`config.mk`:
```
export PLATFORM = ihp-sg13g2
export DESIGN_NAME = bcd_to_bin
export DESIGN_NICKNAME = d
export VERILOG_FILES = /design/src/rtl/bcd_to_bin.sv
export SDC_FILE = /design/constraint.sdc
export NUM_CORES = 1
export LEC_CHECK = 0
export ABC_AREA = 0
export BUFFER_PORTS_ARGS = -buffer_cell sg13g2_buf_2
export CAP_MARGIN = 10
export CORE_ASPECT_RATIO = 0.9
export CORE_MARGIN = 25
export CORE_UTILIZATION = 45
export DETAILED_ROUTE_END_ITERATION = 10
export GPL_TIMING_DRIVEN = 0
export PLACE_DENSITY = 0.66
export SYNTH_ARGS = -nofsm -noshare
export SYNTH_HDL_FRONTEND = slang
export SYNTH_SLANG_ARGS = --single-unit
```
`constraint.sdc`:
```
create_clock -name clk -period 1.33 [get_ports clk]
set_input_delay 0.266 -clock clk [delete_from_list [all_inputs] [get_ports clk]]
set_output_delay 0.266 -clock clk [all_outputs]
set_load 0.005 [all_outputs]
```
`src/rtl/bcd_to_bin.sv`:
```
// bcd_to_bin: sequential multi-digit BCD-to-binary converter (reverse double dabble).
// Each CONV cycle shifts {bcd_sr, bin_sr} right one bit and then subtracts 3 from
// every BCD nibble that is >= 8. After BIN_W shifts the binary value sits in bin_sr.
// Optional feature macro: BCD2BIN_DIGIT_CHECK_EN (reject nibbles > 9 with err).

// Per-digit correction after a right shift: a nibble >= 8 received a carried
// "ten" from the digit above, worth 5 here after halving, so fold it back by -3.
module bcd_to_bin_nib_adj (
  input  logic [3:0] din,
  output logic [3:0] dout
);
  assign dout = (din >= 4'd8) ? (din - 4'd3) : din;
endmodule

module bcd_to_bin #(
  parameter int DIGITS = 4,
  parameter int BIN_W  = 14
) (
  input  logic                  clk,
  input  logic                  rst,
  input  logic                  start,
  input  logic [4*DIGITS-1:0]   bcd_in,
  output logic                  busy,
  output logic                  done,
  output logic [BIN_W-1:0]      bin_out,
  output logic                  err
);
  localparam int CNT_W = $clog2(BIN_W + 1);

  typedef enum logic [1:0] {IDLE, CONV, DONE} state_t;

  state_t                    state;
  logic [4*DIGITS-1:0]       bcd_sr;
  logic [BIN_W-1:0]          bin_sr;
  logic [CNT_W-1:0]          cnt;

  logic [DIGITS-1:0][3:0]    bcd_shift;
  logic [DIGITS-1:0][3:0]    bcd_adj;
  logic [BIN_W-1:0]          bin_nxt;

  // Datapath for one iteration: the LSB of the BCD register falls into the
  // top of the binary register, then each nibble is corrected independently.
  assign bcd_shift = bcd_sr >> 1;
  assign bin_nxt   = {bcd_sr[0], bin_sr[BIN_W-1:1]};

  for (genvar d = 0; d < DIGITS; d++) begin : g_adj
    bcd_to_bin_nib_adj u_adj (
      .din  (bcd_shift[d]),
      .dout (bcd_adj[d])
    );
  end

`ifdef BCD2BIN_DIGIT_CHECK_EN
  logic [DIGITS-1:0] bad_nib;
  logic              bad_digit;
  logic              err_q;

  for (genvar d = 0; d < DIGITS; d++) begin : g_chk
    assign bad_nib[d] = (bcd_in[4*d +: 4] > 4'd9);
  end
  assign bad_digit = |bad_nib;
  assign err       = err_q;
`else
  assign err = 1'b0;
`endif

  // Control FSM with registered outputs; rst wins over start.
  always_ff @(posedge clk) begin
    if (rst) begin
      state   <= IDLE;
      busy    <= 1'b0;
      done    <= 1'b0;
      bin_out <= '0;
      bcd_sr  <= '0;
      bin_sr  <= '0;
      cnt     <= '0;
`ifdef BCD2BIN_DIGIT_CHECK_EN
      err_q   <= 1'b0;
`endif
    end else begin
      done <= 1'b0;
      case (state)
        IDLE, DONE: begin
          if (start) begin
`ifdef BCD2BIN_DIGIT_CHECK_EN
            if (bad_digit) begin
              // Invalid word: report immediately, never enter CONV.
              state   <= DONE;
              done    <= 1'b1;
              err_q   <= 1'b1;
              bin_out <= '0;
            end else
`endif
            begin
              bcd_sr <= bcd_in;
              bin_sr <= '0;
              cnt    <= CNT_W'(BIN_W);
              busy   <= 1'b1;
              state  <= CONV;
            end
          end else begin
            state <= IDLE;
          end
        end
        CONV: begin
          bcd_sr <= bcd_adj;
          bin_sr <= bin_nxt;
          cnt    <= cnt - 1'b1;
          if (cnt == CNT_W'(1)) begin
            bin_out <= bin_nxt;
`ifdef BCD2BIN_DIGIT_CHECK_EN
            err_q   <= 1'b0;
`endif
            busy    <= 1'b0;
            done    <= 1'b1;
            state   <= DONE;
          end
        end
        default: begin
          busy  <= 1'b0;
          state <= IDLE;
        end
      endcase
    end
  end
endmodule

```
==> results of run 1 <==
registers in the layout, summed over array words and instances, names as in the netlist:
name	count
bcd_sr	16
bin_out	14
bin_sr	13
busy	1
cnt	4
done	1
state	2
layout make-up:
cell class              count  share of cell area [%]
clock buffers               9                    2.40
flip-flops and latches     51                    46.0
plain buffers              18                    4.87
inverters                   3                   0.300
repair buffers             50                    8.21
clock inverters             5                   0.500
tie cells                  52                    6.94
multi-input cells         173                    30.8
worst min-delay path: cells and delay by family:
kind,cells,cell delay [ps]
AO/OA/AOI/OAI,1,50
buffers and inverters,1,60
AND/OR/NAND/NOR,1,30
placed cells by master, fill, tap and decap left out, drive strengths merged:
cell type	Yosys	layout
nand2	49	49
nor2b	3	3
dfrbpq	51	51
nand2b	3	3
o21ai	3	3
or3	1	1
tiehi	1	51
xnor2	4	4
buf	18	77
nor4	3	3
nor3	8	8
and3	2	2
a21oi	32	32
tielo	1	1
a22oi	25	25
mux2	5	5
nor2	29	29
xor2	3	3
nand3	2	2
and2	1	1
inv	3	8
where the power goes:
| group | total [uW] | switching, uW | internal [uW] |
|---|---|---|---|
| Clock | 605 | 344 | 261 |
| Combinational | 281 | 156 | 126 |
| Sequential | 2180 | 35.3 | 2140 |
| Total | 3060 | 535 | 2530 |
kinds of logic after synthesis:
| logic type | after synthesis | share of synthesized area (%) |
|---|---|---|
| AO/OA/AOI/OAI | 60 | 14.4 |
| XOR/XNOR | 7 | 2.27 |
| buffers and inverters | 21 | 6.29 |
| flip-flops | 51 | 55.9 |
| multiplexers | 5 | 2.03 |
| other | 2 | 0.325 |
| AND/OR/NAND/NOR | 101 | 18.8 |
worst min-delay path by stage:
stage                     start           to  slack [ps]  cells after the start
floorplan             bin_sr[1]   bin_out[0]         280                      2
global placement    bin_out[11]  bin_out[11]         290                      2
detailed placement  bin_out[12]  bin_out[12]         290                      2
CTS                   bcd_in[9]    bcd_sr[9]         190                      3
global route          bcd_in[5]    bcd_sr[5]         190                      3
finish                bcd_in[9]    bcd_sr[9]         200                      3
through the flow:
step	cell area [um2]	worst slack (ps)	TNS (ps)	util, %
after floorplan	4830	387	0	-
after global placement	5130	144	0	54.3
after detailed placement	5240	-342	-6030	55.5
after CTS	5430	4.74	0	57.5
after global routing	5440	22.0	0	57.6
final	5440	103	0	57.6
what timing repair did:
action / 4_1_cts / 5_1_grt
setup buffers: 2 / 0
endpoints found under the setup margin: 29 / 23
gates resized for setup: 6 / 5
per-layer routing:
| layer | vias up | part of all wire (%) | track usage, % |
|---|---|---|---|
| Metal5 | - | 0 | 0 |
| Metal4 | 0 | 0.54 | 0 |
| Metal1 | 1054 | - | - |
| Metal2 | 801 | 54 | 12.7 |
| Metal3 | 16 | 45 | 8.80 |
==> results.sh, run 1 <==
export IMPL_dp_cells=345
export IMPL_rsz0062_at_grt="false"
export IMPL_cp_top_family="buffers and inverters"
export IMPL_register_area_um2=2500
export IMPL_htree_levels=3
export IMPL_clock_sinks=51
export IMPL_min_period_ps=1230
export IMPL_ys_seq_area_share_pct=55.9
export IMPL_slew_violations=0
export IMPL_drive_gt1_share_pct=23.8
export IMPL_die_area_um2=22400
export IMPL_grt_start_max_net_pins=9
export IMPL_stdcell_count=361
export IMPL_dr_pass1_iters=4
export IMPL_yosysWarningCount=1
export IMPL_ios=36
export IMPL_drt_initial_drc_count=102
export IMPL_hpwlAfterDp_um=6410
export IMPL_gp_congestion=0.479
export IMPL_synth_area_leaders="dfrbpq_1 56%, nand2_1 6.3%, a22oi_1 6.1%, nor2_1 4.5%, a21oi_1 4.5%"
export IMPL_avgSynthCellArea_um2=18.1
export IMPL_vias_per_cell=5.18
export IMPL_powerDensity_nw_per_um2=563
export IMPL_synth_cells=247
export IMPL_finalClockSkew_ps=4.42
export IMPL_rr_endpoint="bcd_sr[14]"
export IMPL_r2r_start="state[0]"
export IMPL_synth_flop_cell="dfrbpq_1"
export IMPL_start_kind="flop"
export IMPL_critPathKind="reg -> reg"
export IMPL_groute_usage_overall_pct=5.29
export IMPL_ant_nets=0
export IMPL_die_y_um=145
export IMPL_setup_viol=0
export IMPL_min_path_type="in -> reg"
export IMPL_critPathCaptureType="flop"
export IMPL_path_max_fanout=8
export IMPL_overflow=0
export IMPL_outcome="finished, final reports clean"
export IMPL_synthTopCellsByCount="51 x dfrbpq_1, 39 x nand2_1, 28 x nor2_1"
export IMPL_tightest_slew_ps=259
export IMPL_grt_pass1_vias=2009
export IMPL_diodes=0
export IMPL_critical_path_buf_inv_count=5
export IMPL_wl_metal2_um=4520
export IMPL_fin_total_pwr_uw=3060
export IMPL_critPathLaunch="state[0]"
export IMPL_die_x_um=155
export IMPL_required_ps=1430
export IMPL_cts_buffers=9
export IMPL_postCtsHoldBufs=0
export IMPL_crit_path_max_incr_delay_ps=220
export IMPL_n_tap_cell=0
export IMPL_synth_seq_cells=51
export IMPL_cp_endpoint="bcd_sr[14]"
export IMPL_leakage_uw=0.270
export IMPL_clockBufferDepth=2
export IMPL_yosysMostFrequentCell="dfrbpq_1"
export IMPL_syn_cell_area_um2=4470
export IMPL_cts_tree="done"
export IMPL_ys_types=30
export IMPL_path_clk_slew_ps=50
export IMPL_io_buffers=33
export IMPL_grt_pass1_wl_um=13100
export IMPL_vias=1871
export IMPL_peakVddDrop_v=0.00570
export IMPL_reg2regPathDepth=9
export IMPL_drc=0
export IMPL_critPathSlowestCell="dfrbpq_2"
export IMPL_core_area_um2=9450
export IMPL_nets=377
export IMPL_hold_slack_ps=198
export IMPL_drv_fanout=0
export IMPL_start_util_pct=47.3
export IMPL_maxCapViolations=0
export IMPL_drt_wl_total_um=8350
export IMPL_synth_top_area_share_pct=55.9
export IMPL_fillers=539
export IMPL_clk_latency_ps=240
export IMPL_hold_viol_final=0
export IMPL_max_freq_mhz=815
export IMPL_arrival_ps=1330
export IMPL_period_share_pct=92.2
export IMPL_wl_metal3_um=3790
export IMPL_dr_wl_metal4_um=45
export IMPL_r2r_slack_ps=100
export IMPL_cp_cell_sequence="nor2b_1 -> buf_4 -> buf_2 -> nor2_2 -> buf_4 -> buf_8 -> buf_2 -> nand2_1 -> a21oi_1"
export IMPL_crit_cells=9
export IMPL_row_count=24
export IMPL_wire_per_inst_um=23.1
export IMPL_multi_input_comb_area_um2=1680
export IMPL_yosys_area_top_type="dfrbpq_1"
export IMPL_area_growth_pct=21.7
export IMPL_clockRootBuffer="buf_4"
export IMPL_slew_headroom_pct=89.7
export IMPL_grt_antenna_before_repair=0
Note: power is estimated with default switching activity, not from simulation.
==> run 2, diff against run 1 <==
--- a/config.mk
+++ b/config.mk
@@ -7,13 +7,14 @@
 export LEC_CHECK = 0
 export ABC_AREA = 0
 export BUFFER_PORTS_ARGS = -buffer_cell sg13g2_buf_2
-export CAP_MARGIN = 10
+export CAP_MARGIN = 20
+export CELL_PAD_IN_SITES_DETAIL_PLACEMENT = 2
+export CELL_PAD_IN_SITES_GLOBAL_PLACEMENT = 2
 export CORE_ASPECT_RATIO = 0.9
 export CORE_MARGIN = 25
-export CORE_UTILIZATION = 45
+export CORE_UTILIZATION = 39
 export DETAILED_ROUTE_END_ITERATION = 10
-export GPL_TIMING_DRIVEN = 0
-export PLACE_DENSITY = 0.66
+export PLACE_DENSITY_LB_ADDON = 0.1
 export SYNTH_ARGS = -nofsm -noshare
 export SYNTH_HDL_FRONTEND = slang
 export SYNTH_SLANG_ARGS = --single-unit
==> run 2 against run 1 <==
Against the previous run:
- first-iteration DRC count shrank 29%
- largest cell class unchanged
- clock skew increased by 1.8 ps
- sequential power is essentially flat
- highest routed layer is now Metal3
==> results.sh, run 2 (synthesized netlist as in run 1, its figures left out) <==
export IMPL_outcome="finished, final reports clean"
export IMPL_fillers=742
export IMPL_critical_path_buf_inv_count=2
export IMPL_min_path_type="in -> reg"
export IMPL_drt_initial_drc_count=72
export IMPL_wire_per_inst_um=23.6
export IMPL_row_count=26
export IMPL_drive_gt1_share_pct=20.2
export IMPL_critPathCaptureType="flop"
export IMPL_peakVddDrop_v=0.0108
export IMPL_clk_latency_ps=240
export IMPL_hpwlAfterDp_um=6260
export IMPL_n_tap_cell=0
export IMPL_start_kind="flop"
export IMPL_final_cell_mix="51 x dfrbpq_1, 51 x tiehi, 39 x nand2_1, 38 x buf_2, 28 x nor2_1"
export IMPL_htree_levels=3
export IMPL_critPathKind="reg -> reg"
export IMPL_path_clk_slew_ps=50
export IMPL_clockRootBuffer="buf_4"
export IMPL_drt_wl_total_um=8290
export IMPL_final_core_util_pct=47.4
export IMPL_grt_antenna_before_repair=0
export IMPL_nets=367
export IMPL_drc=0
export IMPL_postCtsHoldBufs=0
export IMPL_slew_violations=0
export IMPL_grt_start_max_net_pins=9
export IMPL_rsz0062_at_grt="false"
export IMPL_min_period_ps=1140
export IMPL_ios=36
export IMPL_critPathSlowestCell="dfrbpq_1"
export IMPL_path_max_fanout=8
export IMPL_io_buffers=34
export IMPL_maxCapViolations=0
export IMPL_die_y_um=152
export IMPL_cpMostUsedCell="buf_1"
export IMPL_period_share_pct=85.7
export IMPL_gp_congestion=0.477
export IMPL_cp_cell_sequence="nor2b_2 -> buf_1 -> buf_1 -> a22oi_1 -> a21oi_1"
export IMPL_dr_pass1_iters=3
export IMPL_powerDensity_nw_per_um2=578
export IMPL_cts_setup_buffers=0
export IMPL_finalClockSkew_ps=6.21
export IMPL_largest_registers="bcd_sr x16, bin_out x14, bin_sr x13"
export IMPL_max_freq_mhz=877
export IMPL_groute_usage_overall_pct=4.84
export IMPL_slew_headroom_pct=92.3
export IMPL_tightest_slew_ps=193
export IMPL_crit_path_max_incr_delay_ps=240
export IMPL_vias=1822
export IMPL_cts_buffers=9
export IMPL_hold_viol_final=0
export IMPL_vias_per_cell=5.19
export IMPL_diodes=0
export IMPL_overflow=0
export IMPL_cts_tree="done"
export IMPL_clockBufferDepth=2
export IMPL_drv_fanout=0
export IMPL_required_ps=1430
export IMPL_setup_tns_ps=0
export IMPL_start_util_pct=40.5
export IMPL_die_area_um2=24700
export IMPL_cp_top_family="buffers and inverters"
export IMPL_ant_nets=0
export IMPL_cts_resized_gates=0
export IMPL_top_register="bcd_sr"
export IMPL_clock_sinks=51
export IMPL_setup_viol=0
export IMPL_grt_pass1_wl_um=13700
export IMPL_core_area_um2=11000
export IMPL_largest_register_ffs=16
export IMPL_die_x_um=163
export IMPL_leakage_uw=0.369
export IMPL_grt_pass1_vias=2094
export IMPL_area_growth_pct=17.0
export IMPL_r2r_slack_ps=190
export IMPL_hold_slack_ps=199
export IMPL_arrival_ps=1240
==> run 2: cell count changes in the layout (fill, tap and decap cells not counted) <==
cell,change
buf_4,-5
buf_1,+4
buf_8,-3
dfrbpq_2,-1
dfrbpq_1,+1
buf_16,-1
buf_2,-5
==> run 2: worst paths after layout <==
| path | cells after the start | from | end |
|---|---|---|---|
| max | 5 | state[0] | bcd_sr[13] |
| min reg2reg | 2 | bin_out[10] | bin_out[10] |
| min | 3 | bcd_in[5] | bcd_sr[5] |
| max reg2reg | 5 | state[0] | bcd_sr[13] |
==> run 2: final cells by class <==
type                       instances  area (um2)  area share [%]
timing repair buffer              58         506            9.67
sequential                        51        2500            47.7
multi-input combinational        173        1680            32.0
tie                               52         377            7.21
inverter                           3        16.3           0.312
clock inverter                     5        27.2           0.520
clock buffer                       9         131            2.50
==> run 2: per-stage QoR <==
step / power, uW / instances / worst slack, ps / instance area [um2]
after floorplan: 2380 / 297 / 387 / 4830
after global placement: 2440 / 337 / 215 / 5070
after detailed placement: 2440 / 337 / 178 / 5070
after CTS: 3060 / 351 / 173 / 5230
after global routing: 3150 / 351 / 78.2 / 5230
final: 3020 / 351 / 190 / 5230
==> run 2: worst reg2reg max path: cells and delay by family (launching register included) <==
family	cells	stage delay (ps)
DFF	1	240
and+or+nand+nor	1	200
buffers and inverters	2	390
AOI/OAI and AO/OA	2	190
==> run 2: layer usage <==
layer	vias to the layer above	part of all wire [%]	wire length, um	GRT usage, %
Metal5	-	0	0	0
Metal4	0	0	0	0
Metal3	0	43	3570	7.74
Metal2	788	57	4730	12.0
Metal1	1034	-	-	-
==> run 2: report_power, final <==
part / switching, uW / internal, uW
registers: 37.8 / 2140
logic: 141 / 94.4
clock network: 349 / 261
total: 528 / 2500
==> run 3, diff against run 2 <==
--- a/config.mk
+++ b/config.mk
@@ -10,7 +10,6 @@
 export CAP_MARGIN = 20
 export CELL_PAD_IN_SITES_DETAIL_PLACEMENT = 2
 export CELL_PAD_IN_SITES_GLOBAL_PLACEMENT = 2
-export CORE_ASPECT_RATIO = 0.9
 export CORE_MARGIN = 25
 export CORE_UTILIZATION = 39
 export DETAILED_ROUTE_END_ITERATION = 10
==> run 3 against run 2 <==
Against the previous run:
- clock power about the same
- total power up 0.22%
- critical path type unchanged
- sequential cell count unchanged
- sequential share of layout area down 0.083 points
- clock skew down 2.3 ps
- routed wire length up 10%
- critical endpoint is now bin_out[2]
==> results.sh, run 3 (synthesized netlist as in run 1, its figures left out) <==
export IMPL_area_growth_pct=17.2
export IMPL_slew_headroom_pct=92.0
export IMPL_drt_initial_drc_count=68
export IMPL_cp_top_family="simple AND/OR/NAND/NOR gates"
export IMPL_hp_start="bcd_in[5]"
export IMPL_diodes=0
export IMPL_cp_cell_sequence="nor2b_2 -> and3_1 -> buf_2 -> nand2_2 -> a21oi_2"
export IMPL_largest_register_ffs=16
export IMPL_period_share_pct=87.2
export IMPL_rsz0062_at_grt="false"
export IMPL_max_freq_mhz=863
export IMPL_cts_tree="done"
export IMPL_nets=371
export IMPL_drv_fanout=0
export IMPL_cts_setup_buffers=0
export IMPL_grt_pass1_wl_um=14500
export IMPL_groute_usage_overall_pct=5.30
export IMPL_worst_hold_path_endpoint="bcd_sr[5]"
export IMPL_core_area_um2=10900
export IMPL_drive_gt1_share_pct=19.2
export IMPL_die_x_um=157
export IMPL_final_cell_area_um2=5240
export IMPL_path_max_fanout=7
export IMPL_finalClockSkew_ps=3.91
export IMPL_hold_viol_final=0
export IMPL_postCtsHoldBufs=0
export IMPL_n_tap_cell=0
export IMPL_path_clk_slew_ps=50
export IMPL_grt_antenna_before_repair=0
export IMPL_row_count=27
export IMPL_dr_pass1_iters=4
export IMPL_r2r_start="state[0]"
export IMPL_net_switching_power_uw=536
export IMPL_slew_violations=0
export IMPL_io_buffers=34
export IMPL_dpl_cell_area_um2=5080
export IMPL_final_cell_mix="51 x dfrbpq_1, 51 x tiehi, 39 x nand2_1, 36 x buf_2, 28 x nor2_1"
export IMPL_dp_slack_ps=130
export IMPL_start_util_pct=41.1
export IMPL_die_y_um=157
export IMPL_drt_wl_total_um=9130
export IMPL_gp_congestion=0.509
export IMPL_clockRootBuffer="buf_4"
export IMPL_required_ps=1440
export IMPL_whs_path_depth=3
export IMPL_peakVddDrop_v=0.00507
export IMPL_largest_registers="bcd_sr x16, bin_out x14, bin_sr x13"
export IMPL_maxCapViolations=0
export IMPL_wire_per_inst_um=25.7
export IMPL_p_int_uw=2490
export IMPL_grt_start_max_net_pins=9
export IMPL_powerDensity_nw_per_um2=578
export IMPL_rr_endpoint="bin_out[2]"
export IMPL_hpwlAfterDp_um=7170
export IMPL_setup_tns_ps=0
export IMPL_die_area_um2=24700
export IMPL_stdcell_count=355
export IMPL_top_register="bcd_sr"
export IMPL_critical_path_buf_inv_count=1
export IMPL_ant_nets=0
export IMPL_min_period_ps=1160
export IMPL_clock_sinks=51
export IMPL_critPathSlowestCell="and3_1"
export IMPL_setup_viol=0
export IMPL_critPathKind="reg -> reg"
export IMPL_clockBufferDepth=2
export IMPL_outcome="finished, final reports clean"
export IMPL_cts_resized_gates=0
export IMPL_vias=1919
export IMPL_wl_metal2_um=5400
export IMPL_vias_per_cell=5.41
export IMPL_p_seq_share_pct=71.9
export IMPL_start_kind="flop"
export IMPL_dr_wl_metal4_um=37
export IMPL_r2r_slack_ps=170
export IMPL_min_path_type="in -> reg"
export IMPL_ios=36
export IMPL_grt_pass1_vias=2184
export IMPL_wl_metal3_um=3690
export IMPL_dp_cells=341
export IMPL_htree_levels=3
export IMPL_leakage_uw=0.360
export IMPL_fin_ws_ps=171
export IMPL_reg2regPathDepth=5
export IMPL_clkPwrFrac_pct=20.2
export IMPL_arrival_ps=1270
export IMPL_critPathCaptureType="flop"
export IMPL_overflow=0
export IMPL_fin_total_pwr_uw=3030
export IMPL_clk_latency_ps=240
export IMPL_tightest_slew_ps=200
export IMPL_cts_buffers=9
export IMPL_drc=0
export IMPL_crit_path_max_incr_delay_ps=270
export IMPL_swShare_pct=17.7
export IMPL_p_comb_share_pct=8.0
-- run 3: cell count changes in the layout (fill, tap and decap cells not counted) --
cell / change
buf_8: -1
buf_2: -2
buf_1: +7
-- run 3: layout make-up --
type	instances	area (um2)
fillers	724	5630
flip-flops and latches	51	2500
multi-input cells	173	1680
repair buffers	62	515
tie cells	52	377
clock buffers	9	131
clock inverters	5	27.2
inverters	3	16.3
-- run 3: power groups by stage --
stage / Sequential (uW) / Clock (uW) / Combinational [uW]
finish: 2180 / 611 / 241
global route: 2180 / 709 / 273
CTS: 2180 / 644 / 241
detailed placement: 2210 / 0 / 239
global placement: 2210 / 0 / 233
floorplan: 2200 / 0 / 186
-- run 3: worst max-delay path by stage --
stage / startpoint / endpoint / slack, ps / cells past startpoint
3_3_place_gp: start / bcd_sr[10] / 200 / 6
3_5_place_dp: start / bcd_sr[10] / 130 / 6
2_1_floorplan: start / bcd_sr[4] / 390 / 6
6_report: state[0] / bin_out[2] / 170 / 5
4_1_cts: state[0] / bin_out[2] / 160 / 5
5_1_grt: state[0] / bin_out[2] / 90 / 5
-- run 3: worst register-to-register path, delay by kind of cell, from the launching register on --
kind | cells | stage delay (ps)
AO/OA/AOI/OAI | 1 | 60
buffers and inverters | 1 | 190
flip-flops | 1 | 240
AND/OR/NAND/NOR | 3 | 530
-- run 3: layer usage --
layer   GRT usage [%]  share of wire, %  vias to the layer above
Metal2           14.2                59                      865
Metal5              0                 0                        -
Metal4              0              0.41                        0
Metal1              -                 -                     1044
Metal3           7.71                40                       10
-- run 3: metrics by stage --
stage          utilization [%]  hold WS [ps]
4_1_cts                   48.2           195
6_report                  48.2           205
3_3_place_gp              46.7           291
5_1_grt                   48.2           185
2_1_floorplan                -           275
3_5_place_dp              46.7           294
